The PDK used here is IHP SG13G2 with a modified .lib file: the timing, capacitance and power values were changed, while the .lef, .gds and wire RC files are unchanged. All results below are for the modified .lib, and differ from what the original PDK gives.

File: src/rtl/attn_row_scheduler.sv
// Row sequencer for one attention_core: fetches K_TILE q/k/v elements per row,
// streams them into the core and writes each row's scaled result to the output buffer.
module attn_row_scheduler #(
  parameter int DATA_WIDTH = 16,
  parameter int K_TILE     = 16,
  parameter int ADDR_W     = 10,
  parameter int ROWS_W     = 8
) (
  input  logic                  clk,
  input  logic                  rst_n,
  input  logic                  cmd_valid,
  output logic                  cmd_ready,
  input  logic [ADDR_W-1:0]     cmd_q_base,
  input  logic [ADDR_W-1:0]     cmd_kv_base,
  input  logic [ADDR_W-1:0]     cmd_out_base,
  input  logic [ROWS_W-1:0]     cmd_rows,
  output logic                  rd_en,
  output logic [ADDR_W-1:0]     rd_q_addr,
  output logic [ADDR_W-1:0]     rd_kv_addr,
  input  logic [DATA_WIDTH-1:0] rd_q_data,
  input  logic [DATA_WIDTH-1:0] rd_k_data,
  input  logic [DATA_WIDTH-1:0] rd_v_data,
  output logic                  core_start,
  output logic                  core_in_valid,
  input  logic                  core_in_ready,
  output logic [DATA_WIDTH-1:0] core_q,
  output logic [DATA_WIDTH-1:0] core_k,
  output logic [DATA_WIDTH-1:0] core_v,
  input  logic                  core_out_valid,
  output logic                  core_out_ready,
  input  logic [DATA_WIDTH-1:0] core_out_data,
  output logic                  wr_en,
  output logic [ADDR_W-1:0]     wr_addr,
  output logic [DATA_WIDTH-1:0] wr_data,
  output logic                  busy,
  output logic                  done
);

  localparam int CNT_W = $clog2(K_TILE + 1);

  typedef enum logic [1:0] {IDLE, START, STREAM, DRAIN} state_t;

  state_t                  state;
  logic [ADDR_W-1:0]       q_base, kv_base, out_base, row_off;
  logic [ROWS_W-1:0]       rows, row;
  logic [CNT_W-1:0]        issued, consumed;
  logic [3*DATA_WIDTH-1:0] fifo0, fifo1;
  logic [1:0]              occ;
  logic                    rd_pending;
  logic                    pop;
  logic                    accept;
  logic [3*DATA_WIDTH-1:0] sram_word;

  // Handshakes: a transfer happens on any cycle with valid && ready; no valid depends on its ready.
  assign cmd_ready      = (state == IDLE);
  assign accept         = cmd_valid && cmd_ready;
  assign core_start     = (state == START);
  assign core_in_valid  = (state == STREAM) && (occ != 2'd0);
  assign core_out_ready = (state == DRAIN);
  assign {core_q, core_k, core_v} = fifo0;
  assign pop            = core_in_valid && core_in_ready;
  assign sram_word      = {rd_q_data, rd_k_data, rd_v_data};

  // The slot freed by this cycle's pop is credited so one read per cycle sustains full rate.
  assign rd_en = ((state == START) || (state == STREAM)) &&
                 (issued < CNT_W'(K_TILE)) &&
                 (({1'b0, occ} - {2'b00, pop} + {2'b00, rd_pending}) < 3'd2);

  assign rd_q_addr  = q_base + row_off + ADDR_W'(issued);
  assign rd_kv_addr = kv_base + row_off + ADDR_W'(issued);

  always_ff @(posedge clk or negedge rst_n) begin
    if (!rst_n) begin
      state      <= IDLE;
      q_base     <= '0;
      kv_base    <= '0;
      out_base   <= '0;
      rows       <= '0;
      row        <= '0;
      row_off    <= '0;
      issued     <= '0;
      consumed   <= '0;
      fifo0      <= '0;
      fifo1      <= '0;
      occ        <= '0;
      rd_pending <= 1'b0;
      wr_en      <= 1'b0;
      wr_addr    <= '0;
      wr_data    <= '0;
      busy       <= 1'b0;
      done       <= 1'b0;
    end else begin
      wr_en      <= 1'b0;
      done       <= 1'b0;
      rd_pending <= rd_en;
      if (done) busy <= 1'b0;
      if (rd_en) issued <= issued + CNT_W'(1);
      if (pop) consumed <= consumed + CNT_W'(1);

      case ({rd_pending, pop})
        2'b10: begin
          if (occ == 2'd0) fifo0 <= sram_word;
          else             fifo1 <= sram_word;
          occ <= occ + 2'd1;
        end
        2'b01: begin
          fifo0 <= fifo1;
          occ   <= occ - 2'd1;
        end
        2'b11: begin
          if (occ == 2'd1) begin
            fifo0 <= sram_word;
          end else begin
            fifo0 <= fifo1;
            fifo1 <= sram_word;
          end
        end
        default: ;
      endcase

      case (state)
        IDLE: begin
          if (accept) begin
            q_base   <= cmd_q_base;
            kv_base  <= cmd_kv_base;
            out_base <= cmd_out_base;
            rows     <= cmd_rows;
            row      <= '0;
            row_off  <= '0;
            issued   <= '0;
            consumed <= '0;
            if (cmd_rows == '0) begin
              done <= 1'b1;
            end else begin
              busy  <= 1'b1;
              state <= START;
            end
          end
        end
        START: state <= STREAM;
        STREAM: begin
          if (pop && (consumed == CNT_W'(K_TILE - 1))) state <= DRAIN;
        end
        DRAIN: begin
          if (core_out_valid) begin
            wr_en   <= 1'b1;
            wr_addr <= out_base + ADDR_W'(row);
            wr_data <= core_out_data;
            if (row == rows - ROWS_W'(1)) begin
              done  <= 1'b1;
              state <= IDLE;
            end else begin
              row      <= row + ROWS_W'(1);
              row_off  <= row_off + ADDR_W'(K_TILE);
              issued   <= '0;
              consumed <= '0;
              state    <= START;
            end
          end
        end
        default: state <= IDLE;
      endcase
    end
  end

endmodule

File: config.mk
export PLATFORM = ihp-sg13g2
export DESIGN_NAME = attn_row_scheduler
export DESIGN_NICKNAME = d
export VERILOG_FILES = /design/src/rtl/attn_row_scheduler.sv
export SDC_FILE = /design/constraint.sdc
export NUM_CORES = 1
export LEC_CHECK = 0
export BUFFER_PORTS_ARGS = -buffer_cell sg13g2_buf_2
export CORE_UTILIZATION = 60
export DETAILED_ROUTE_END_ITERATION = 16
export HOLD_SLACK_MARGIN = 0.05
export LIB_FILES = /design/modified/sg13g2_stdcell_typ_1p20V_25C.lib
export PLACE_DENSITY = 0.88
export REMOVE_ABC_BUFFERS = 1
export SLEW_MARGIN = 30
export SYNTH_ARGS = -nofsm -noshare
export SYNTH_HDL_FRONTEND = slang
export SYNTH_SLANG_ARGS = --single-unit
File: constraint.sdc
create_clock -name clk -period 4.8 [get_ports clk]
set_clock_uncertainty 0.05 [all_clocks]
set_input_delay 0.96 -clock clk [delete_from_list [all_inputs] [get_ports clk]]
set_output_delay 0.96 -clock clk [all_outputs]
set_load 0.005 [all_outputs]
File: ihp-sg13g2_excerpts/config.mk
# Excerpt of ihp-sg13g2/config.mk
# A value set with ?= is a default, which the design's own settings replace.
export DONT_USE_CELLS += \
sg13g2_lgcp_1 \
sg13g2_sighold \
sg13g2_slgcp_1 \
sg13g2_dfrbp_2
export CORE_MARGIN ?= 17.5
export PLACE_DENSITY ?= 0.65
export MIN_ROUTING_LAYER    ?= Metal2
export MAX_ROUTING_LAYER    ?= Metal5
File: ihp-sg13g2_excerpts/tech.lef
# Excerpt of ihp-sg13g2/lef/sg13g2_tech.lef
LAYER Metal2
  TYPE ROUTING ;
  DIRECTION VERTICAL ;
  PITCH 0.48 ;
  WIDTH 0.20 ;
END Metal2
LAYER Metal3
  TYPE ROUTING ;
  DIRECTION HORIZONTAL ;
  PITCH 0.42 ;
  WIDTH 0.20 ;
END Metal3
LAYER Metal4
  TYPE ROUTING ;
  DIRECTION VERTICAL ;
  PITCH 0.48 ;
  WIDTH 0.20 ;
END Metal4
LAYER Metal5
  TYPE ROUTING ;
  DIRECTION HORIZONTAL ;
  PITCH 0.42 ;
  WIDTH 0.20 ;
END Metal5
# Excerpt of ihp-sg13g2/lef/sg13g2_stdcell.lef
SITE CoreSite
  CLASS CORE ;
  SIZE 0.48 BY 3.78 ;
END CoreSite
File: ihp-sg13g2_excerpts/setRC.tcl
# Excerpt of ihp-sg13g2/setRC.tcl
# kohm/um and pF/um, for estimates until the routed wires are extracted.
set_layer_rc -layer Metal2 -resistance 2.53519E-03 -capacitance 1.69121E-04
set_layer_rc -layer Metal3 -resistance 1.54329E-03 -capacitance 1.82832E-04
set_layer_rc -layer Metal4 -resistance 6.31424E-04 -capacitance 1.66454E-04
set_layer_rc -layer Metal5 -resistance 6.84051E-04 -capacitance 8.57431E-05
set_wire_rc -signal -resistance 2.07259E-03 -capacitance 1.73072E-04
set_wire_rc -clock -resistance 2.48603E-03 -capacitance 1.44812E-04
File: ihp-sg13g2_excerpts/modified/cells.lib
/* Modified .lib (not the original IHP SG13G2 values) */
/* Excerpt of the modified library that the flow read. Cells: for some kinds of gate, the type with
   the most total area after synthesis (run 1). It also covers part of the worst setup path after
   layout (run 1). Some of that path's arcs have their delay table, with only the index points near
   the path's slews and loads. Where several tables fit an arc's edges, the slowest sets its delay;
   tables that set no delay on this path are left out. Further tables are examples, with their first
   few index points only. Everything else is left out. */
/* /design/modified/sg13g2_stdcell_typ_1p20V_25C.lib (modified) */
library (sg13g2_stdcell_typ_1p20V_25C) {
  delay_model : table_lookup;
  capacitive_load_unit (1,pf);
  leakage_power_unit : "1pW";
  time_unit : "1ns";
  voltage_unit : "1V";
  nom_voltage : 1.2;
  power_lut_template (POWER_7x7ds1) {
    variable_1 : input_transition_time;
    variable_2 : total_output_net_capacitance;
  }
  lu_table_template (TIMING_DELAY_7x7ds1) {
    variable_1 : input_net_transition;
    variable_2 : total_output_net_capacitance;
  }
  power_lut_template (passive_POWER_7x1ds1) {
    variable_1 : input_transition_time;
  }
  cell (sg13g2_a22oi_1) {
    area : 10.8486;
    cell_leakage_power : 91.6509;
    pin (Y) {
      direction : "output";
      function : "!((A1*A2)+(B1*B2))";
      timing () {
        related_pin : "A2";
        timing_sense : negative_unate;
        timing_type : combinational;
        when : "(A1 * B1)";
        cell_rise (TIMING_DELAY_7x7ds1) {
          index_1 ("0.0186, 0.0966");
          index_2 ("0.001, 0.0234");
          values ( \
            "0.100068, 0.313237", \
            "0.149043, 0.3683" \
          );
        }
      }
    }
    pin (A1) {
      direction : "input";
      capacitance : 0.00279325;
      rise_capacitance : 0.00277251;
      fall_capacitance : 0.00281399;
    }
    pin (A2) {
      direction : "input";
      capacitance : 0.00278612;
      rise_capacitance : 0.00283235;
      fall_capacitance : 0.0027399;
    }
    pin (B1) {
      direction : "input";
      capacitance : 0.00273408;
      rise_capacitance : 0.00285754;
      fall_capacitance : 0.00261063;
    }
    pin (B2) {
      direction : "input";
      capacitance : 0.00271385;
      rise_capacitance : 0.00277091;
      fall_capacitance : 0.0026568;
    }
  }
  cell (sg13g2_and2_1) {
    area : 9.072;
    cell_leakage_power : 93.5748;
    pin (X) {
      direction : "output";
      function : "(A*B)";
      timing () {
        related_pin : "B";
        timing_sense : positive_unate;
        timing_type : combinational;
        cell_fall (TIMING_DELAY_7x7ds1) {
          index_1 ("0.0186, 0.0966, 0.174");
          index_2 ("0.001, 0.0234");
          values ( \
            "0.0854083, 0.163971", \
            "0.135339, 0.215474", \
            "0.167998, 0.250007" \
          );
        }
      }
    }
    pin (A) {
      direction : "input";
      capacitance : 0.0031782;
      rise_capacitance : 0.00318046;
      fall_capacitance : 0.00317593;
    }
    pin (B) {
      direction : "input";
      capacitance : 0.00317015;
      rise_capacitance : 0.00323687;
      fall_capacitance : 0.00310343;
    }
  }
  cell (sg13g2_buf_1) {
    area : 7.2576;
    cell_leakage_power : 75.0156;
    pin (X) {
      direction : "output";
      function : "A";
    }
    pin (A) {
      direction : "input";
      capacitance : 0.00235393;
      rise_capacitance : 0.00238444;
      fall_capacitance : 0.00232341;
    }
  }
  cell (sg13g2_buf_2) {
    area : 9.072;
    pin (X) {
      direction : "output";
      function : "A";
      timing () {
        related_pin : "A";
        timing_sense : positive_unate;
        timing_type : combinational;
        cell_rise (TIMING_DELAY_7x7ds1) {
          index_1 ("0.0966, 0.174, 0.3294");
          index_2 ("0.001, 0.0468, 0.078");
          values ( \
            "0.180471, 0.317915, 0.402289", \
            "0.227225, 0.367528, 0.452031", \
            "0.294889, 0.443354, 0.526481" \
          );
        }
      }
    }
    pin (A) {
      direction : "input";
      capacitance : 0.00272403;
      rise_capacitance : 0.00276952;
      fall_capacitance : 0.00267854;
    }
  }
  cell (sg13g2_dfrbpq_1) {
    area : 48.9888;
    cell_leakage_power : 495.201;
    pin (Q) {
      direction : "output";
      function : "IQ";
    }
    pin (CLK) {
      direction : "input";
      capacitance : 0.0026035;
      rise_capacitance : 0.00279119;
      fall_capacitance : 0.00238453;
      internal_power () {
        rise_power (passive_POWER_7x1ds1) {
          index_1 ("0.0186, 0.0966, 0.174");
          values ( \
            "0.0108259, 0.0104473, 0.0104732" \
          );
        }
      }
    }
    pin (D) {
      direction : "input";
      capacitance : 0.00133444;
      rise_capacitance : 0.00132496;
      fall_capacitance : 0.00134394;
    }
    pin (RESET_B) {
      direction : "input";
      capacitance : 0.00478146;
      rise_capacitance : 0.00479079;
      fall_capacitance : 0.00477368;
    }
    ff (IQ,IQN) {
      clear : "RESET_B'";
      clocked_on : "CLK";
      next_state : "D";
    }
  }
  cell (sg13g2_dfrbpq_2) {
    area : 50.8032;
    pin (Q) {
      direction : "output";
      function : "IQ";
      timing () {
        related_pin : "CLK";
        timing_sense : non_unate;
        timing_type : rising_edge;
        cell_fall (TIMING_DELAY_7x7ds1) {
          index_1 ("0.0186, 0.0966, 0.174");
          index_2 ("0.001, 0.0468");
          values ( \
            "0.323584, 0.444588", \
            "0.396484, 0.517348", \
            "0.445595, 0.566449" \
          );
        }
      }
    }
    pin (CLK) {
      direction : "input";
      capacitance : 0.00261232;
      rise_capacitance : 0.00280033;
      fall_capacitance : 0.00239297;
    }
    pin (D) {
      direction : "input";
      capacitance : 0.00133788;
      rise_capacitance : 0.00132853;
      fall_capacitance : 0.00134725;
    }
    pin (RESET_B) {
      direction : "input";
      capacitance : 0.00482288;
      rise_capacitance : 0.00483262;
      fall_capacitance : 0.00481476;
    }
    ff (IQ,IQN) {
      clear : "RESET_B'";
      clocked_on : "CLK";
      next_state : "D";
    }
  }
  cell (sg13g2_inv_1) {
    area : 5.4432;
    cell_leakage_power : 41.5821;
    pin (Y) {
      direction : "output";
      function : "!(A)";
      timing () {
        related_pin : "A";
        timing_sense : negative_unate;
        timing_type : combinational;
        cell_rise (TIMING_DELAY_7x7ds1) {
          index_1 ("0.0186, 0.0966, 0.174");
          index_2 ("0.001, 0.0234, 0.039");
          values ( \
            "0.0250889, 0.103574, 0.156327", \
            "0.0485967, 0.155402, 0.210257", \
            "0.0603403, 0.196457, 0.257709" \
          );
        }
      }
    }
    pin (A) {
      direction : "input";
      capacitance : 0.00344094;
      rise_capacitance : 0.00350304;
      fall_capacitance : 0.00337885;
    }
  }
  cell (sg13g2_mux2_1) {
    area : 18.144;
    cell_leakage_power : 192.144;
    pin (X) {
      direction : "output";
      function : "(!S*A0)+(S*A1)";
      timing () {
        related_pin : "A0";
        timing_sense : positive_unate;
        timing_type : combinational;
        cell_rise (TIMING_DELAY_7x7ds1) {
          index_1 ("0.0186, 0.0966");
          index_2 ("0.001, 0.0234");
          values ( \
            "0.104202, 0.197346", \
            "0.151042, 0.244625" \
          );
        }
      }
      internal_power () {
        related_pin : "S";
        rise_power (POWER_7x7ds1) {
          index_1 ("0.0186, 0.0966, 0.174");
          index_2 ("0.001, 0.0234");
          values ( \
            "0.00807833, 0.00841706", \
            "0.00799703, 0.00831859", \
            "0.00796926, 0.00822781" \
          );
        }
      }
    }
    pin (A0) {
      direction : "input";
      capacitance : 0.00275274;
      rise_capacitance : 0.00279478;
      fall_capacitance : 0.0027107;
    }
    pin (A1) {
      direction : "input";
      capacitance : 0.00285576;
      rise_capacitance : 0.00289763;
      fall_capacitance : 0.0028139;
    }
    pin (S) {
      direction : "input";
      capacitance : 0.00499981;
      rise_capacitance : 0.00504562;
      fall_capacitance : 0.00495399;
    }
  }
  cell (sg13g2_nand2_1) {
    area : 7.2576;
    cell_leakage_power : 71.4961;
    pin (Y) {
      direction : "output";
      function : "!(A*B)";
      timing () {
        related_pin : "A";
        timing_sense : negative_unate;
        timing_type : combinational;
        cell_rise (TIMING_DELAY_7x7ds1) {
          index_1 ("0.0186, 0.0966, 0.174");
          index_2 ("0.001, 0.0234");
          values ( \
            "0.0343042, 0.131159", \
            "0.0659955, 0.195565", \
            "0.0818107, 0.246595" \
          );
        }
      }
      internal_power () {
        related_pin : "B";
        rise_power (POWER_7x7ds1) {
          index_1 ("0.0186, 0.0966");
          index_2 ("0.001, 0.0234, 0.039");
          values ( \
            "0.0025895, 0.00278536, 0.0027526", \
            "0.00238699, 0.00260465, 0.00261155" \
          );
        }
      }
    }
    pin (A) {
      direction : "input";
      capacitance : 0.00378057;
      rise_capacitance : 0.00383521;
      fall_capacitance : 0.00372593;
    }
    pin (B) {
      direction : "input";
      capacitance : 0.00390134;
      rise_capacitance : 0.0040558;
      fall_capacitance : 0.00374686;
    }
  }
  cell (sg13g2_nor2_1) {
    area : 7.2576;
    cell_leakage_power : 82.9235;
    pin (Y) {
      direction : "output";
      function : "!(A+B)";
    }
    pin (A) {
      direction : "input";
      capacitance : 0.0031319;
      rise_capacitance : 0.00310255;
      fall_capacitance : 0.00316126;
    }
    pin (B) {
      direction : "input";
      capacitance : 0.00300663;
      rise_capacitance : 0.00308255;
      fall_capacitance : 0.0029307;
    }
  }
  cell (sg13g2_nor4_2) {
    area : 21.7728;
    pin (Y) {
      direction : "output";
      function : "!(A+B+C+D)";
      timing () {
        related_pin : "A";
        timing_sense : negative_unate;
        timing_type : combinational;
        cell_rise (TIMING_DELAY_7x7ds1) {
          index_1 ("0.0966, 0.174, 0.3294");
          index_2 ("0.001, 0.0468");
          values ( \
            "0.173558, 0.523392", \
            "0.194709, 0.548201", \
            "0.22344, 0.591787" \
          );
        }
      }
    }
    pin (A) {
      direction : "input";
      capacitance : 0.00593165;
      rise_capacitance : 0.00586312;
      fall_capacitance : 0.00600016;
    }
    pin (B) {
      direction : "input";
      capacitance : 0.00588867;
      rise_capacitance : 0.0058708;
      fall_capacitance : 0.00590654;
    }
    pin (C) {
      direction : "input";
      capacitance : 0.00584222;
      rise_capacitance : 0.00587115;
      fall_capacitance : 0.00581329;
    }
    pin (D) {
      direction : "input";
      capacitance : 0.00569999;
      rise_capacitance : 0.00589024;
      fall_capacitance : 0.00550974;
    }
  }
  cell (sg13g2_o21ai_1) {
    area : 9.072;
    cell_leakage_power : 81.0496;
    pin (Y) {
      direction : "output";
      function : "!((A1+A2)*B1)";
      timing () {
        related_pin : "A1";
        timing_sense : negative_unate;
        timing_type : combinational;
        cell_rise (TIMING_DELAY_7x7ds1) {
          index_1 ("0.0186, 0.0966, 0.174");
          index_2 ("0.001, 0.0234, 0.039");
          values ( \
            "0.0989254, 0.330968, 0.489856", \
            "0.141115, 0.378927, 0.538235", \
            "0.168548, 0.419972, 0.579863" \
          );
        }
      }
    }
    pin (A1) {
      direction : "input";
      capacitance : 0.00428187;
      rise_capacitance : 0.00439951;
      fall_capacitance : 0.00416423;
    }
    pin (A2) {
      direction : "input";
      capacitance : 0.00424256;
      rise_capacitance : 0.00447998;
      fall_capacitance : 0.00400515;
    }
    pin (B1) {
      direction : "input";
      capacitance : 0.00407623;
      rise_capacitance : 0.00419052;
      fall_capacitance : 0.00396194;
    }
  }
  cell (sg13g2_or2_1) {
    area : 9.072;
    cell_leakage_power : 127.533;
    pin (X) {
      direction : "output";
      function : "(A+B)";
      timing () {
        related_pin : "B";
        timing_sense : positive_unate;
        timing_type : combinational;
        cell_fall (TIMING_DELAY_7x7ds1) {
          index_1 ("0.0186, 0.0966");
          index_2 ("0.001, 0.0234, 0.039");
          values ( \
            "0.166011, 0.291034, 0.360236", \
            "0.227696, 0.354389, 0.424218" \
          );
        }
      }
    }
    pin (A) {
      direction : "input";
      capacitance : 0.00316;
      rise_capacitance : 0.0031479;
      fall_capacitance : 0.00317208;
    }
    pin (B) {
      direction : "input";
      capacitance : 0.00294031;
      rise_capacitance : 0.00300667;
      fall_capacitance : 0.00287395;
    }
  }
  cell (sg13g2_xnor2_1) {
    area : 14.5152;
    cell_leakage_power : 124.651;
    pin (Y) {
      direction : "output";
      function : "!(A^B)";
      timing () {
        related_pin : "B";
        timing_sense : positive_unate;
        timing_type : combinational;
        when : "A";
        cell_rise (TIMING_DELAY_7x7ds1) {
          index_1 ("0.174, 0.3294");
          index_2 ("0.001, 0.0234");
          values ( \
            "0.135064, 0.211903", \
            "0.168535, 0.248146" \
          );
        }
      }
    }
    pin (A) {
      direction : "input";
      capacitance : 0.00590288;
      rise_capacitance : 0.00593773;
      fall_capacitance : 0.00586803;
    }
    pin (B) {
      direction : "input";
      capacitance : 0.00534273;
      rise_capacitance : 0.00536509;
      fall_capacitance : 0.00532036;
    }
  }
}
Results with the modified .lib:
Word-level counts from Yosys, hierarchy flattened
Cells that the tools add are included.
{"block": "classes", "n_addsub": 14, "eq_ne": 17, "n_mux": 42, "order_cmp": 2, "n_reduce_logical": 21}
{"operator": "$mux 48", "n": 4}
{"operator": "$pmux 48 s3", "n": 1}
{"operator": "$pmux 48 s2", "n": 1}
{"operator": "$mux 5", "n": 8}
{"operator": "$mux 10", "n": 3}
{"operator": "$mux 8", "n": 3}
{"operator": "$add 10x10->10", "n": 2}
{"operator": "$add 10x5->10", "n": 2}
{"operator": "$pmux 10 s2", "n": 1}
{"operator": "$pmux 5 s2", "n": 2}
{"operator": "$pmux 8 s2", "n": 1}
{"operator": "$ne 2x2->1 const B", "n": 6}
{"operator": "$mux 1", "n": 11}
{"operator": "$add 10x5->10 const B", "n": 1}
{"operator": "$add 10x8->10", "n": 1}
{"operator": "$add 5x1->5 const B", "n": 2}
{"operator": "$add 8x1->8 const B", "n": 1}
{"operator": "$eq 2x2->1 const B", "n": 4}
{"operator": "$eq 8x8->1", "n": 1}
{"operator": "$logic_not 8->1", "n": 1}
{"operator": "$mux 2", "n": 4}
{"operator": "$pmux 2 s4", "n": 1}
{"operator": "$reduce_and 4->1", "n": 2}
{"operator": "$reduce_bool 2->1", "n": 4}
{"operator": "18 further kinds", "n": 29}
{"block": "totals", "reg_bits": 196, "out_inout_bits": 102}

Longest topological paths before layout
Gate-level depths: netlist (run 1).
{"block": "logic_depth", "ltp_word": 11, "ltp_mapped": 11, "ltp_nobuf": 8}

Least setup slack after synthesis (run 1)
OpenSTA, ideal clock, no wires.
{"block": "synth_path", "path_kind": "flip-flop to output port", "from": "register issued[1]", "to": "output port rd_q_addr[8]", "t_arrival_ps": 2438, "slack_ps": 1352, "required_time_ps": 3790, "path_stages_with_launch": 11, "cell_sequence": "dfrbpq_1 -> buf_2 -> a22oi_1 -> o21ai_1 -> a22oi_1 -> buf_2 -> nand2b_1 -> o21ai_1 -> a21oi_1 -> nor4_1 -> xnor2_1"}
{"block": "synth_between", "elab_chain_cells": 1}
{"item": "from (decl)", "line_no": "46", "source": "logic [CNT_W-1:0] issued, consumed;"}
{"item": "from (signal assigned)", "line_no": "97", "source": "if (rd_en) issued <= issued + CNT_W'(1);"}
{"item": "$add 10x5->10", "line_no": "69", "source": "assign rd_q_addr = q_base + row_off + ADDR_W'(issued);"}
{"item": "to (decl)", "line_no": "18", "source": "output logic [ADDR_W-1:0] rd_q_addr,"}
No other way between the ends.

Final worst setup path (run 1)
{"block": "layout_path", "from": "register issued[2]", "to": "output port rd_q_addr[9]"}
The elaborated chain is that of the path after synthesis.

Cells and area after synthesis (run 1), for the excerpt's cell types
{"lib_cell": "dfrbpq_1", "n": 192, "total_area_um2": 9405.8}
{"lib_cell": "mux2_1", "n": 103, "total_area_um2": 1868.8}
{"lib_cell": "nand2_1", "n": 151, "total_area_um2": 1095.9}
{"lib_cell": "xnor2_1", "n": 53, "total_area_um2": 769.3}
{"lib_cell": "a22oi_1", "n": 55, "total_area_um2": 596.7}
{"lib_cell": "nor2_1", "n": 59, "total_area_um2": 428.2}
{"lib_cell": "o21ai_1", "n": 44, "total_area_um2": 399.2}
{"lib_cell": "buf_1", "n": 49, "total_area_um2": 355.6}
{"lib_cell": "buf_2", "n": 24, "total_area_um2": 217.7}
{"lib_cell": "and2_1", "n": 15, "total_area_um2": 136.1}
{"lib_cell": "inv_1", "n": 19, "total_area_um2": 103.4}
{"lib_cell": "or2_1", "n": 6, "total_area_um2": 54.4}
{"lib_cell": "nor4_2", "n": 2, "total_area_um2": 43.5}
{"lib_cell": "types not in the excerpt (17)", "n": 155, "total_area_um2": 1754.5}
{"lib_cell": "all cells", "n": 927, "total_area_um2": 17229.3}

Worst setup path after layout (run 1), arc by arc
Extracted parasitics: loads include the wires, and delays are computed at the effective capacitance, not at the whole load.
{"block": "layout_launch", "path_kind": "flip-flop to output port", "launch_clk_at_ns": 0.8309}
{"lib_cell": "dfrbpq_2", "arc": "CLK to Q", "edges": "rise to fall", "input_wire_delay_ns": 0.0000, "in_slew_ns": 0.0594, "load_cap_pF": 0.0330, "arc_delay_ns": 0.4462, "out_arrival_ns": 1.2770}
{"lib_cell": "buf_8", "arc": "A to X", "edges": "fall to fall", "input_wire_delay_ns": 0.0003, "in_slew_ns": 0.1221, "load_cap_pF": 0.0229, "arc_delay_ns": 0.2244, "out_arrival_ns": 1.5018}
{"lib_cell": "or2_1", "arc": "B to X", "edges": "fall to fall", "input_wire_delay_ns": 0.0002, "in_slew_ns": 0.0532, "load_cap_pF": 0.0123, "arc_delay_ns": 0.2568, "out_arrival_ns": 1.7587}
{"lib_cell": "and2_1", "arc": "B to X", "edges": "fall to fall", "input_wire_delay_ns": 0.0001, "in_slew_ns": 0.1090, "load_cap_pF": 0.0048, "arc_delay_ns": 0.1541, "out_arrival_ns": 1.9130}
{"lib_cell": "a22oi_1", "arc": "A2 to Y", "edges": "fall to rise", "input_wire_delay_ns": 0.0000, "in_slew_ns": 0.0397, "load_cap_pF": 0.0165, "arc_delay_ns": 0.2621, "out_arrival_ns": 2.1751}
{"lib_cell": "buf_2", "arc": "A to X", "edges": "rise to rise", "input_wire_delay_ns": 0.0001, "in_slew_ns": 0.2871, "load_cap_pF": 0.0236, "arc_delay_ns": 0.3484, "out_arrival_ns": 2.5236}
{"lib_cell": "a21oi_1", "arc": "B1 to Y", "edges": "rise to fall", "input_wire_delay_ns": 0.0006, "in_slew_ns": 0.1257, "load_cap_pF": 0.0082, "arc_delay_ns": 0.1235, "out_arrival_ns": 2.6477}
{"lib_cell": "nor4_2", "arc": "A to Y", "edges": "fall to rise", "input_wire_delay_ns": 0.0001, "in_slew_ns": 0.1462, "load_cap_pF": 0.0145, "arc_delay_ns": 0.2905, "out_arrival_ns": 2.9383}
{"lib_cell": "a21oi_1", "arc": "B1 to Y", "edges": "rise to fall", "input_wire_delay_ns": 0.0003, "in_slew_ns": 0.2404, "load_cap_pF": 0.0045, "arc_delay_ns": 0.1307, "out_arrival_ns": 3.0693}
{"lib_cell": "nor4_1", "arc": "B to Y", "edges": "fall to rise", "input_wire_delay_ns": 0.0000, "in_slew_ns": 0.1165, "load_cap_pF": 0.0069, "arc_delay_ns": 0.2682, "out_arrival_ns": 3.3375}
{"lib_cell": "xnor2_1", "arc": "B to Y", "edges": "rise to rise", "input_wire_delay_ns": 0.0001, "in_slew_ns": 0.2326, "load_cap_pF": 0.0037, "arc_delay_ns": 0.1569, "out_arrival_ns": 3.4945}
{"lib_cell": "buf_2", "arc": "A to X", "edges": "rise to rise", "input_wire_delay_ns": 0.0000, "in_slew_ns": 0.1041, "load_cap_pF": 0.0113, "arc_delay_ns": 0.2158, "out_arrival_ns": 3.7103}
{"block": "layout_capture", "t_arrival_ns": 3.7105, "required_time_ns": 3.7900, "slack_ns": 0.0795}

Results with the modified .lib:
==> flow_metrics.env, run 1 <==
export IMPL_htreeDepth=5
export IMPL_cpLargestDelayFamily="simple AND/OR/NAND/NOR gates"
export IMPL_initial_utilization=0.613
export IMPL_hold_buffers=0
export IMPL_diodes=0
export IMPL_synth_top_area_cell="dfrbpq_1"
export IMPL_worstSetupEndpointType="output port"
export IMPL_clock_sinks=192
export IMPL_reg2reg_slack_ns=0.84
export IMPL_rows=44
export IMPL_hold_start="cmd_kv_base[5]"
export IMPL_fanout_violations=1
export IMPL_critPathBufInv=3
export IMPL_wire_per_inst_um=30.0
export IMPL_fin_crit_ns=4.72
export IMPL_cts_buffers=49
export IMPL_holdPathStages=3
export IMPL_slowest_stage="dfrbpq_2"
export IMPL_clock_latency_ns=0.83
export IMPL_hold_path_class="in2reg"
export IMPL_slew_headroom=0.753
export IMPL_core_area_um2=28100
export IMPL_synth_ff_type="dfrbpq_1"
export IMPL_antenna_found_initial=0
export IMPL_seqPwrFrac=0.622
export IMPL_hpwl_mm=25.9
export IMPL_r2r_start="occ[0]$_DFFE_PN0P_"
export IMPL_grt_max_degree=17
export IMPL_grt_usage=0.114
export IMPL_worst_ep_arrival_time_ns=3.71
export IMPL_crit_path_max_fanout=6
export IMPL_drt_first_pass_iters=4
export IMPL_ir_drop_uv=1510
export IMPL_postRouteAntennaNets=0
export IMPL_startpoint_type="flop"
export IMPL_drcViolationCount=0
export IMPL_synth_compound_area_share=0.0837
export IMPL_synth_comb_area_leader="simple AND/OR/NAND/NOR gates"
export IMPL_die_area_um2=41800
export IMPL_drt_iter0_drc=412
export IMPL_taps=0
export IMPL_critical_path_class="reg2out"
export IMPL_power_per_cell_area_nw_per_um2=161
export IMPL_ys_seq_area_frac=0.546
export IMPL_clk_path_buf_depth=3
export IMPL_drive_above_1_share=0.233
export IMPL_fmax_ghz=0.212
export IMPL_ys_ff_latch=192
export IMPL_num_io_pins=209
export IMPL_status="complete, but fails checks"
export IMPL_violations="fanout limit"
export IMPL_die_y_um=204
export IMPL_grt_pass1_vias=7921
export IMPL_route_final_wire_length_mm=36.5
export IMPL_synth_xor_area_frac=0.0708
export IMPL_final_cell_area_um2=20900
export IMPL_setup_viol=0
export IMPL_pwr_share_clk=0.362
export IMPL_cts_root_buf="buf_8"
export IMPL_fp_dieW_um=204
export IMPL_timing_final_crit_share=0.983
export IMPL_yosys_warnings=1
export IMPL_reg2reg_to="fifo0[33]$_DFFE_PN0P_"
export IMPL_path_clk_slew_ns=0.06
export IMPL_io_buffer_count=208
export IMPL_p_leak_nw=609
export IMPL_gr_total_overflow=0
export IMPL_drv_slew=0
export IMPL_postPlaceCellArea_um2=19200
export IMPL_switching_share=0.157
export IMPL_hold_violations=0
export IMPL_cts_tree="done"
export IMPL_yosysMostFrequentCell="dfrbpq_1"
export IMPL_grt_pass1_wl_mm=55.8
export IMPL_synth_mux_area_frac=0.108
export IMPL_final_util=0.743
export IMPL_power_mw=3.35
export IMPL_holdPathEnd="kv_base[5]$_DFFE_PN0P_"
export IMPL_via_per_inst=6.44
export IMPL_worst_pin_slew_ns=0.618
export IMPL_power_switching_uw=525
export IMPL_final_nets=1326
export IMPL_final_setup_worst_slack_ns=0.0795
export IMPL_crit_path_cell_trace="buf_8 -> or2_1 -> and2_1 -> a22oi_1 -> buf_2 -> a21oi_1 -> nor4_2 -> a21oi_1 -> nor4_1 -> xnor2_1 -> buf_2"
export IMPL_place_congestion=0.549
export IMPL_vias=7839
export IMPL_rr_worst_depth=8
export IMPL_ys_types=30
export IMPL_synth_cells=927
export IMPL_comb_power_share=0.016
export IMPL_syn_area_um2=17200
export IMPL_dp_slack_ns=0.477
export IMPL_synth_area_top_cells="dfrbpq_1, mux2_1, nand2_1"
export IMPL_drv_cap=0
export IMPL_synth_top_area_frac=0.546
export IMPL_synth_common_cells="dfrbpq_1, nand2_1, mux2_1, nor2_1, a22oi_1"
export IMPL_internal_power_mw=2.83
export IMPL_worstPathRequired_ns=3.79
export IMPL_slowest_delay_ns=0.45
export IMPL_whs_ns=0.386
export IMPL_synthSimpleGateAreaFrac=0.148
export IMPL_syn_area_per_cell_um2=18.6
export IMPL_areaGrowthSynthToFinish_pct=21.1
-- worst max path at each step --
stage          depth (start not counted)                   from              endpoint
6_report                              11    issued[2]$_DFF_PN0_          rd_q_addr[9]
5_1_grt                                9  q_base[1]$_DFFE_PN0P_          rd_q_addr[8]
4_1_cts                                9    issued[1]$_DFF_PN0_          rd_q_addr[8]
3_5_place_dp                           9    issued[0]$_DFF_PN0_         rd_kv_addr[9]
3_3_place_gp                           9    issued[0]$_DFF_PN0_         rd_kv_addr[9]
2_1_floorplan                          5          core_in_ready  fifo0[0]$_DFFE_PN0P_
-- placed cells by master, fill, tap and decap left out, drive strengths merged, types with 3 or more instances in the layout --
cell,instances
and2,15
inv,19
a22oi,55
xor2,31
o21ai,44
nor3,12
mux2,103
dfrbpq,192
nand4,13
nor4,7
buf,368
xnor2,53
nand2,151
a221oi,4
a21o,9
nand2b,6
a21oi,29
nor2,59
nand3,23
and3,5
nor2b,5
nand3b,3
or2,6
-- area by class of cell --
type                       count  area [um2]
inverter                      19         103
clock buffer                  49        1500
sequential                   192        9410
fill                        1126        7230
multi-input combinational    638        7100
timing repair buffer         319        2750
-- cells by family after synthesis --
logic type | Yosys count
flip-flops | 192
AO/OA/AOI/OAI | 141
multiplexers | 103
buffers and inverters | 97
XOR/XNOR | 84
AND/OR/NAND/NOR | 310
-- power by group through the flow --
stage / Sequential (mW) / Clock [mW] / Combinational (mW)
floorplan: 2.12 / 0 / 0.000271
global placement: 2.12 / 0 / 0.0520
detailed placement: 2.12 / 0 / 0.0535
CTS: 2.08 / 1.22 / 0.0544
global route: 2.08 / 1.29 / 0.0595
finish: 2.08 / 1.21 / 0.0547
-- per-layer routing --
metal	vias to the layer above	global-route usage	wire, um
Metal5	-	0	12
Metal4	2	0.00341	1540
Metal3	260	0.168	15300
Metal2	3677	0.299	19600
Metal1	3900	-	-
-- registers in the layout, indices dropped and copies added (netlist names), 2 cells and up --
name      count
state         2
out_base     10
row           8
fifo0        48
wr_data      16
rows          8
kv_base      10
row_off       6
q_base       10
wr_addr      10
issued        5
fifo1        48
occ           2
consumed      5
-- per-stage QoR --
stage               std cells  setup TNS [ns]
floorplan                 849          -16.02
CTS                      1207               0
finish                   1217               0
global placement         1153               0
global route             1217          -0.261
detailed placement       1153               0
-- tightest hold or removal path, stage by stage --
cell and delay, ns:
buf_2 0.11, nand2_1 0.07, o21ai_1 0.06
-- what timing repair did --
item                                    in CTS  in global routing
pin swaps                                    4                  5
setup buffers                                5                 10
resized for setup                            6                  5
endpoints found under the setup margin       6                  7
No activity file was read; power rests on OpenSTA's default activity.
==> run 2: changes to the inputs <==
--- a/config.mk
+++ b/config.mk
@@ -10,7 +10,7 @@
 export DETAILED_ROUTE_END_ITERATION = 16
 export HOLD_SLACK_MARGIN = 0.05
 export LIB_FILES = /design/modified/sg13g2_stdcell_typ_1p20V_25C.lib
-export PLACE_DENSITY = 0.88
+export PLACE_DENSITY = 0.89
 export REMOVE_ABC_BUFFERS = 1
 export SLEW_MARGIN = 30
 export SYNTH_ARGS = -nofsm -noshare
Results with the modified .lib:
==> run 2 against run 1 <==
  * The run still ends with fanout limit unresolved
  * First-iteration DRC count up 6.8%
  * Flip-flop and latch count stayed put
  * Sequential share of layout area rose by 0.054 points
  * Non-clock buffer count is 3 lower
  * Count of clock-buffer cells in the layout unchanged
  * Largest power group unchanged
==> flow_metrics.env, run 2 (synthesis results as in run 1) <==
export IMPL_worst_pin_slew_ns=0.539
export IMPL_final_cell_area_um2=20900
export IMPL_holdPathStages=3
export IMPL_drt_first_pass_iters=4
export IMPL_num_io_pins=209
export IMPL_route_final_wire_length_mm=35.0
export IMPL_critical_path_class="reg2out"
export IMPL_htreeDepth=5
export IMPL_die_area_um2=41800
export IMPL_mostFrequentLayoutCells="buf_2, dfrbpq_1, nand2_1, mux2_1, buf_1"
export IMPL_clock_sinks=192
export IMPL_fmax_ghz=0.219
export IMPL_clk_path_buf_depth=3
export IMPL_path_clk_slew_ns=0.06
export IMPL_final_setup_worst_slack_ns=0.235
export IMPL_wire_per_inst_um=28.8
export IMPL_drt_iter0_drc=440
export IMPL_pwr_share_clk=0.359
export IMPL_cts_buffers=49
export IMPL_status="complete, but fails checks"
export IMPL_postRouteAntennaNets=0
export IMPL_core_area_um2=28100
export IMPL_taps=0
export IMPL_grt_pass1_wl_mm=53.6
export IMPL_power_mw=3.34
export IMPL_worstPathRequired_ns=3.79
export IMPL_slew_headroom=0.785
export IMPL_r2r_start="state[1]$_DFFE_PN0P_"
export IMPL_drcViolationCount=0
export IMPL_io_buffer_count=208
export IMPL_rr_worst_depth=8
export IMPL_violations="fanout limit"
export IMPL_final_util=0.742
export IMPL_gr_total_overflow=0
export IMPL_vias=7614
export IMPL_dp_slack_ns=0.810
export IMPL_initial_utilization=0.613
export IMPL_ir_drop_uv=2760
export IMPL_hold_start="cmd_q_base[7]"
export IMPL_worst_ep_arrival_time_ns=3.56
export IMPL_grt_pass1_vias=7761
export IMPL_antenna_found_initial=0
export IMPL_drv_cap=0
export IMPL_whs_ns=0.384
export IMPL_die_y_um=204
export IMPL_crit_path_max_fanout=6
export IMPL_areaGrowthSynthToFinish_pct=21.0
export IMPL_worstSetupEndpointType="output port"
export IMPL_internal_power_mw=2.83
export IMPL_fanout_violations=1
export IMPL_rows=44
export IMPL_place_congestion=0.534
export IMPL_timing_final_crit_share=0.951
export IMPL_postPlaceCellArea_um2=19200
export IMPL_power_switching_uw=511
export IMPL_grt_usage=0.109
export IMPL_setup_viol=0
export IMPL_startpoint_type="flop"
export IMPL_cts_tree="done"
export IMPL_fin_crit_ns=4.57
export IMPL_finalSetupTns_ns=0
export IMPL_switching_share=0.153
export IMPL_seqPwrFrac=0.624
export IMPL_final_cell_count_no_fill=1214
export IMPL_wl_metal4_mm=1.06
export IMPL_final_nets=1323
export IMPL_hold_violations=0
export IMPL_comb_power_share=0.016
export IMPL_via_per_inst=6.27
export IMPL_clock_latency_ns=0.82
export IMPL_wirelength_metal2_mm=18.9
export IMPL_hold_path_class="in2reg"
export IMPL_cts_root_buf="buf_8"
export IMPL_reg2reg_slack_ns=1.03
export IMPL_reg2reg_to="fifo0[11]$_DFFE_PN0P_"
export IMPL_holdPathEnd="q_base[7]$_DFFE_PN0P_"
export IMPL_p_leak_nw=610
export IMPL_diodes=0
export IMPL_fp_dieW_um=204
export IMPL_hpwl_mm=26.6
export IMPL_drv_slew=0
export IMPL_drive_above_1_share=0.232
export IMPL_grt_max_degree=17
export IMPL_wl_metal3_mm=15.1
export IMPL_mostFrequentLayoutCell="buf_2"
export IMPL_top_regs="fifo0 (48), fifo1 (48), wr_data (16)"
export IMPL_power_per_cell_area_nw_per_um2=160
export IMPL_dp_cells=1154
[run 2: cell count changes in the layout (fill, tap and decap cells not counted)]
cell,delta
buf_2,-6
buf_1,+3
dfrbpq_1,-3
dfrbpq_2,+3
a21oi_1,+1
a21oi_2,-1
nand2b_1,-1
nand2b_2,+1
nor2_1,-1
nor2_2,+1
nor4_1,-1
nor4_2,+1
[run 2: critical path, stage by stage, from the launching register on]
cell and delay [ns]:
dfrbpq_2 0.45, a22oi_1 0.27, o21ai_1 0.26, a22oi_1 0.37, nand2b_2 0.33, o21ai_1 0.21, a21oi_1 0.22, nor4_2 0.25
xnor2_1 0.16, buf_2 0.22
[run 2: worst max-delay path by stage]
stage | start | endpoint | slack (ns) | cells past startpoint
4_1_cts | issued[0]$_DFF_PN0_ | rd_q_addr[8] | -0.01 | 9
3_5_place_dp | issued[0]$_DFF_PN0_ | rd_q_addr[8] | 0.81 | 9
5_1_grt | issued[1]$_DFF_PN0_ | rd_q_addr[8] | -0.03 | 9
2_1_floorplan | core_in_ready | fifo0[0]$_DFFE_PN0P_ | -0.33 | 5
3_3_place_gp | issued[0]$_DFF_PN0_ | rd_q_addr[8] | 0.95 | 9
6_report | issued[1]$_DFF_PN0_ | rd_q_addr[8] | 0.23 | 9
[run 2: final cells by class]
| type | count | area [um2] |
|---|---|---|
| multi-input combinational | 638 | 7110 |
| timing repair buffer | 316 | 2720 |
| inverter | 19 | 103 |
| fill | 1128 | 7250 |
| clock buffer | 49 | 1500 |
| sequential | 192 | 9420 |
[run 2: power by group through the flow]
stage | clock [mW] | combinational, mW | sequential, mW
floorplan | 0 | 0.000271 | 2.12
global placement | 0 | 0.0521 | 2.12
detailed placement | 0 | 0.0541 | 2.12
CTS | 1.21 | 0.0548 | 2.08
global route | 1.28 | 0.0600 | 2.08
finish | 1.20 | 0.0546 | 2.09
[run 2: layer usage]
layer   global-route usage  share of wire
Metal5                   0        0.00026
Metal2               0.284           0.54
Metal3               0.166           0.43
Metal4                   0          0.030
[run 2: repair_timing]
item / in CTS / in global routing
gates resized for setup: 1 / 17
pin swaps: 1 / 6
hold buffers: 0 / 0
setup buffers: 2 / 9
endpoints found under the hold margin: 0 / 0
endpoints found under the setup margin: 3 / 8
==> run 3: changes to the inputs <==
--- a/config.mk
+++ b/config.mk
@@ -5,12 +5,13 @@
 export SDC_FILE = /design/constraint.sdc
 export NUM_CORES = 1
 export LEC_CHECK = 0
+export ABC_AREA = 1
 export BUFFER_PORTS_ARGS = -buffer_cell sg13g2_buf_2
-export CORE_UTILIZATION = 60
+export CORE_UTILIZATION = 59
 export DETAILED_ROUTE_END_ITERATION = 16
 export HOLD_SLACK_MARGIN = 0.05
 export LIB_FILES = /design/modified/sg13g2_stdcell_typ_1p20V_25C.lib
-export PLACE_DENSITY = 0.89
+export PLACE_DENSITY = 0.88
 export REMOVE_ABC_BUFFERS = 1
 export SLEW_MARGIN = 30
 export SYNTH_ARGS = -nofsm -noshare
Results with the modified .lib:
==> run 3 against run 2 <==
  * The flow still finishes with violations (fanout limit)
  * Routed wire length shrank 4.1%
  * Final area shrank 2.8%
  * Clock power is essentially flat
  * Total power grew 100%
  * Largest cell class unchanged
  * Final cell count shrank 1.9%
  * Sequential share of layout area grew 1.3 points
  * Combinational power grew to 40 times the previous value
  * Critical path type unchanged
  * Area after synthesis shrank 3.1%
  * Setup slack gained 0.11 ns
  * Die area shrank 1.2%
  * Synthesized cell count shrank 3.2%
==> flow_metrics.env, run 3 <==
export IMPL_worstSetupEndpointType="output port"
export IMPL_yosys_warnings=1
export IMPL_p_leak_nw=642
export IMPL_slew_headroom=0.786
export IMPL_ys_types=27
export IMPL_cts_setup_buffers=0
export IMPL_crit_path_max_fanout=5
export IMPL_fp_dieW_um=203
export IMPL_timing_final_crit_share=0.928
export IMPL_power_per_cell_area_nw_per_um2=337
export IMPL_die_y_um=203
export IMPL_syn_area_per_cell_um2=18.6
export IMPL_initial_utilization=0.599
export IMPL_hpwl_mm=25.7
export IMPL_clk_path_buf_depth=3
export IMPL_taps=0
export IMPL_ys_seq_area_frac=0.563
export IMPL_final_nets=1300
export IMPL_path_clk_slew_ns=0.06
export IMPL_via_per_inst=6.09
export IMPL_synth_area_top_cells="dfrbpq_1, mux2_1, xnor2_1"
export IMPL_grt_pass1_wl_mm=51.9
export IMPL_startpoint_type="flop"
export IMPL_synth_top_area_cell="dfrbpq_1"
export IMPL_slowest_delay_ns=0.44
export IMPL_cts_root_buf="buf_8"
export IMPL_wire_per_inst_um=28.2
export IMPL_mostFrequentLayoutCells="buf_2, dfrbpq_1, mux2_1, nand2_1"
export IMPL_gr_total_overflow=0
export IMPL_areaGrowthSynthToFinish_pct=21.4
export IMPL_critical_path_class="reg2out"
export IMPL_top_regs="fifo0 (48), fifo1 (48), wr_data (16)"
export IMPL_final_util=0.727
export IMPL_worstPathRequired_ns=3.79
export IMPL_worst_pin_slew_ns=0.536
export IMPL_htreeDepth=5
export IMPL_violations="fanout limit"
export IMPL_cp_common_cell="nor2b_1"
export IMPL_cts_buffers=49
export IMPL_grt_max_degree=17
export IMPL_hold_buffers=0
export IMPL_hold_path_class="in2reg"
export IMPL_core_area_um2=27900
export IMPL_grt_pass1_vias=7395
export IMPL_reg2reg_slack_ns=1.22
export IMPL_cts_resized=0
export IMPL_ir_drop_uv=7140
export IMPL_synth_ff_type="dfrbpq_1"
export IMPL_drt_iter0_drc=457
export IMPL_io_buffer_count=208
export IMPL_mostFrequentLayoutCell="buf_2"
export IMPL_multi_input_area_um2=6440
export IMPL_ys_ff_latch=192
export IMPL_dp_cells=1142
export IMPL_diodes=0
export IMPL_vias=7249
export IMPL_clock_latency_ns=0.84
export IMPL_synth_cells=897
export IMPL_route_final_wire_length_mm=33.6
export IMPL_status="complete, but fails checks"
export IMPL_final_seq_area_um2=9410
export IMPL_die_area_um2=41300
export IMPL_synth_common_cells="dfrbpq_1, mux2_1, nand2_1, nor2_1, inv_1"
export IMPL_place_congestion=0.571
export IMPL_drive_above_1_share=0.238
export IMPL_crit_path_cell_trace="nand2_1 -> xor2_1 -> a21oi_1 -> inv_1 -> a21oi_1 -> nor2b_1 -> nor2_1 -> nor2b_1 -> nor2_1 -> nor2b_1 -> nor2b_1 -> nor3_1 -> nor2b_1 -> xnor2_1 -> buf_2"
export IMPL_antenna_found_initial=0
export IMPL_grt_usage=0.108
export IMPL_drv_cap=0
export IMPL_rsz0062_at_grt="no"
export IMPL_fanout_violations=1
export IMPL_yosysMostFrequentCell="dfrbpq_1"
export IMPL_postRouteAntennaNets=0
export IMPL_cts_tree="done"
export IMPL_final_cell_count_no_fill=1191
export IMPL_hold_violations=0
export IMPL_num_fill_cells=1127
export IMPL_drv_slew=0
export IMPL_rows=44
export IMPL_drt_first_pass_iters=4
export IMPL_slowest_stage="dfrbpq_2"
export IMPL_num_io_pins=209
export IMPL_fin_crit_ns=4.45
export IMPL_drcViolationCount=0
export IMPL_syn_area_um2=16700
export IMPL_worst_ep_arrival_time_ns=3.44
export IMPL_clock_sinks=192
export IMPL_setup_viol=0
export IMPL_synth_top_area_frac=0.563
export IMPL_fmax_ghz=0.225
## run 3: cell count changes in the layout (fill, tap and decap cells not counted), moves of 17 or more
| cell | before | now |
|---|---|---|
| inv_1 | 19 | 65 |
| nand2_1 | 151 | 87 |
| nand3_1 | 23 | 3 |
| nor2_1 | 58 | 85 |
| nor2b_1 | 5 | 36 |
| o21ai_1 | 44 | 61 |
## run 3: through the flow
stage | total power, mW | TNS [ns] | hold WS, ns | setup slack (ns) | instance area, um2
global route | 7.17 | 0 | 0.328 | 0.0338 | 20300
finish | 6.83 | 0 | 0.387 | 0.347 | 20300
global placement | 5.53 | 0 | 0.494 | 1.26 | 18800
CTS | 6.84 | 0 | 0.363 | 0.268 | 20300
detailed placement | 5.62 | 0 | 0.496 | 1.18 | 18800
floorplan | 5.00 | -44.44 | 0.473 | -0.926 | 16200
## run 3: final cells by class
| cell class | instances | area share |
|---|---|---|
| multi-input combinational | 585 | 0.318 |
| inverter | 69 | 0.0189 |
| clock buffer | 49 | 0.0742 |
| timing repair buffer | 296 | 0.125 |
| sequential | 192 | 0.464 |
## run 3: final timing paths
path | startpoint | end | cells after the start
hold / removal | cmd_out_base[9] | out_base[9]$_DFFE_PN0P_ | 3
hold reg to reg | fifo1[5]$_DFFE_PN0P_ | fifo1[5]$_DFFE_PN0P_ | 1
max in group asynchronous | rst_n | row[5]$_DFFE_PN0P_ | 4
setup reg to reg | state[1]$_DFFE_PN0P_ | fifo0[33]$_DFFE_PN0P_ | 9
setup / recovery | issued[1]$_DFF_PN0_ | rd_q_addr[9] | 15
min in group asynchronous | rst_n | kv_base[9]$_DFFE_PN0P_ | 1
## run 3: logic make-up after synthesis
group | Yosys count | synth area share
muxes | 91 | 0.0990
AOI/OAI and AO/OA | 151 | 0.0879
buffers and inverters | 120 | 0.0514
DFF | 192 | 0.563
and+or+nand+nor | 258 | 0.124
xor gates and xnor gates | 85 | 0.0739
## run 3: per-layer routing
layer	vias to the layer above	GRT usage	wire length, um
Metal1	3730	-	-
Metal4	7	0.00313	1230
Metal5	-	0	17
Metal2	3291	0.281	18100
Metal3	221	0.163	14200
## run 3: where the power goes
part	total (mW)	internal, mW	switching (mW)
logic	2.17	1.10	1.07
clock network	1.20	0.724	0.472
registers	3.47	3.12	0.350
total	6.83	4.94	1.89
## run 3: worst max-delay path: cells and delay by family (launching register included)
family,cells,cell delay (ns)
buffers and inverters,2,0.29
AO/OA/AOI/OAI,2,0.44
XOR/XNOR,2,0.31
flip-flops,1,0.44
AND/OR/NAND/NOR,9,1.12
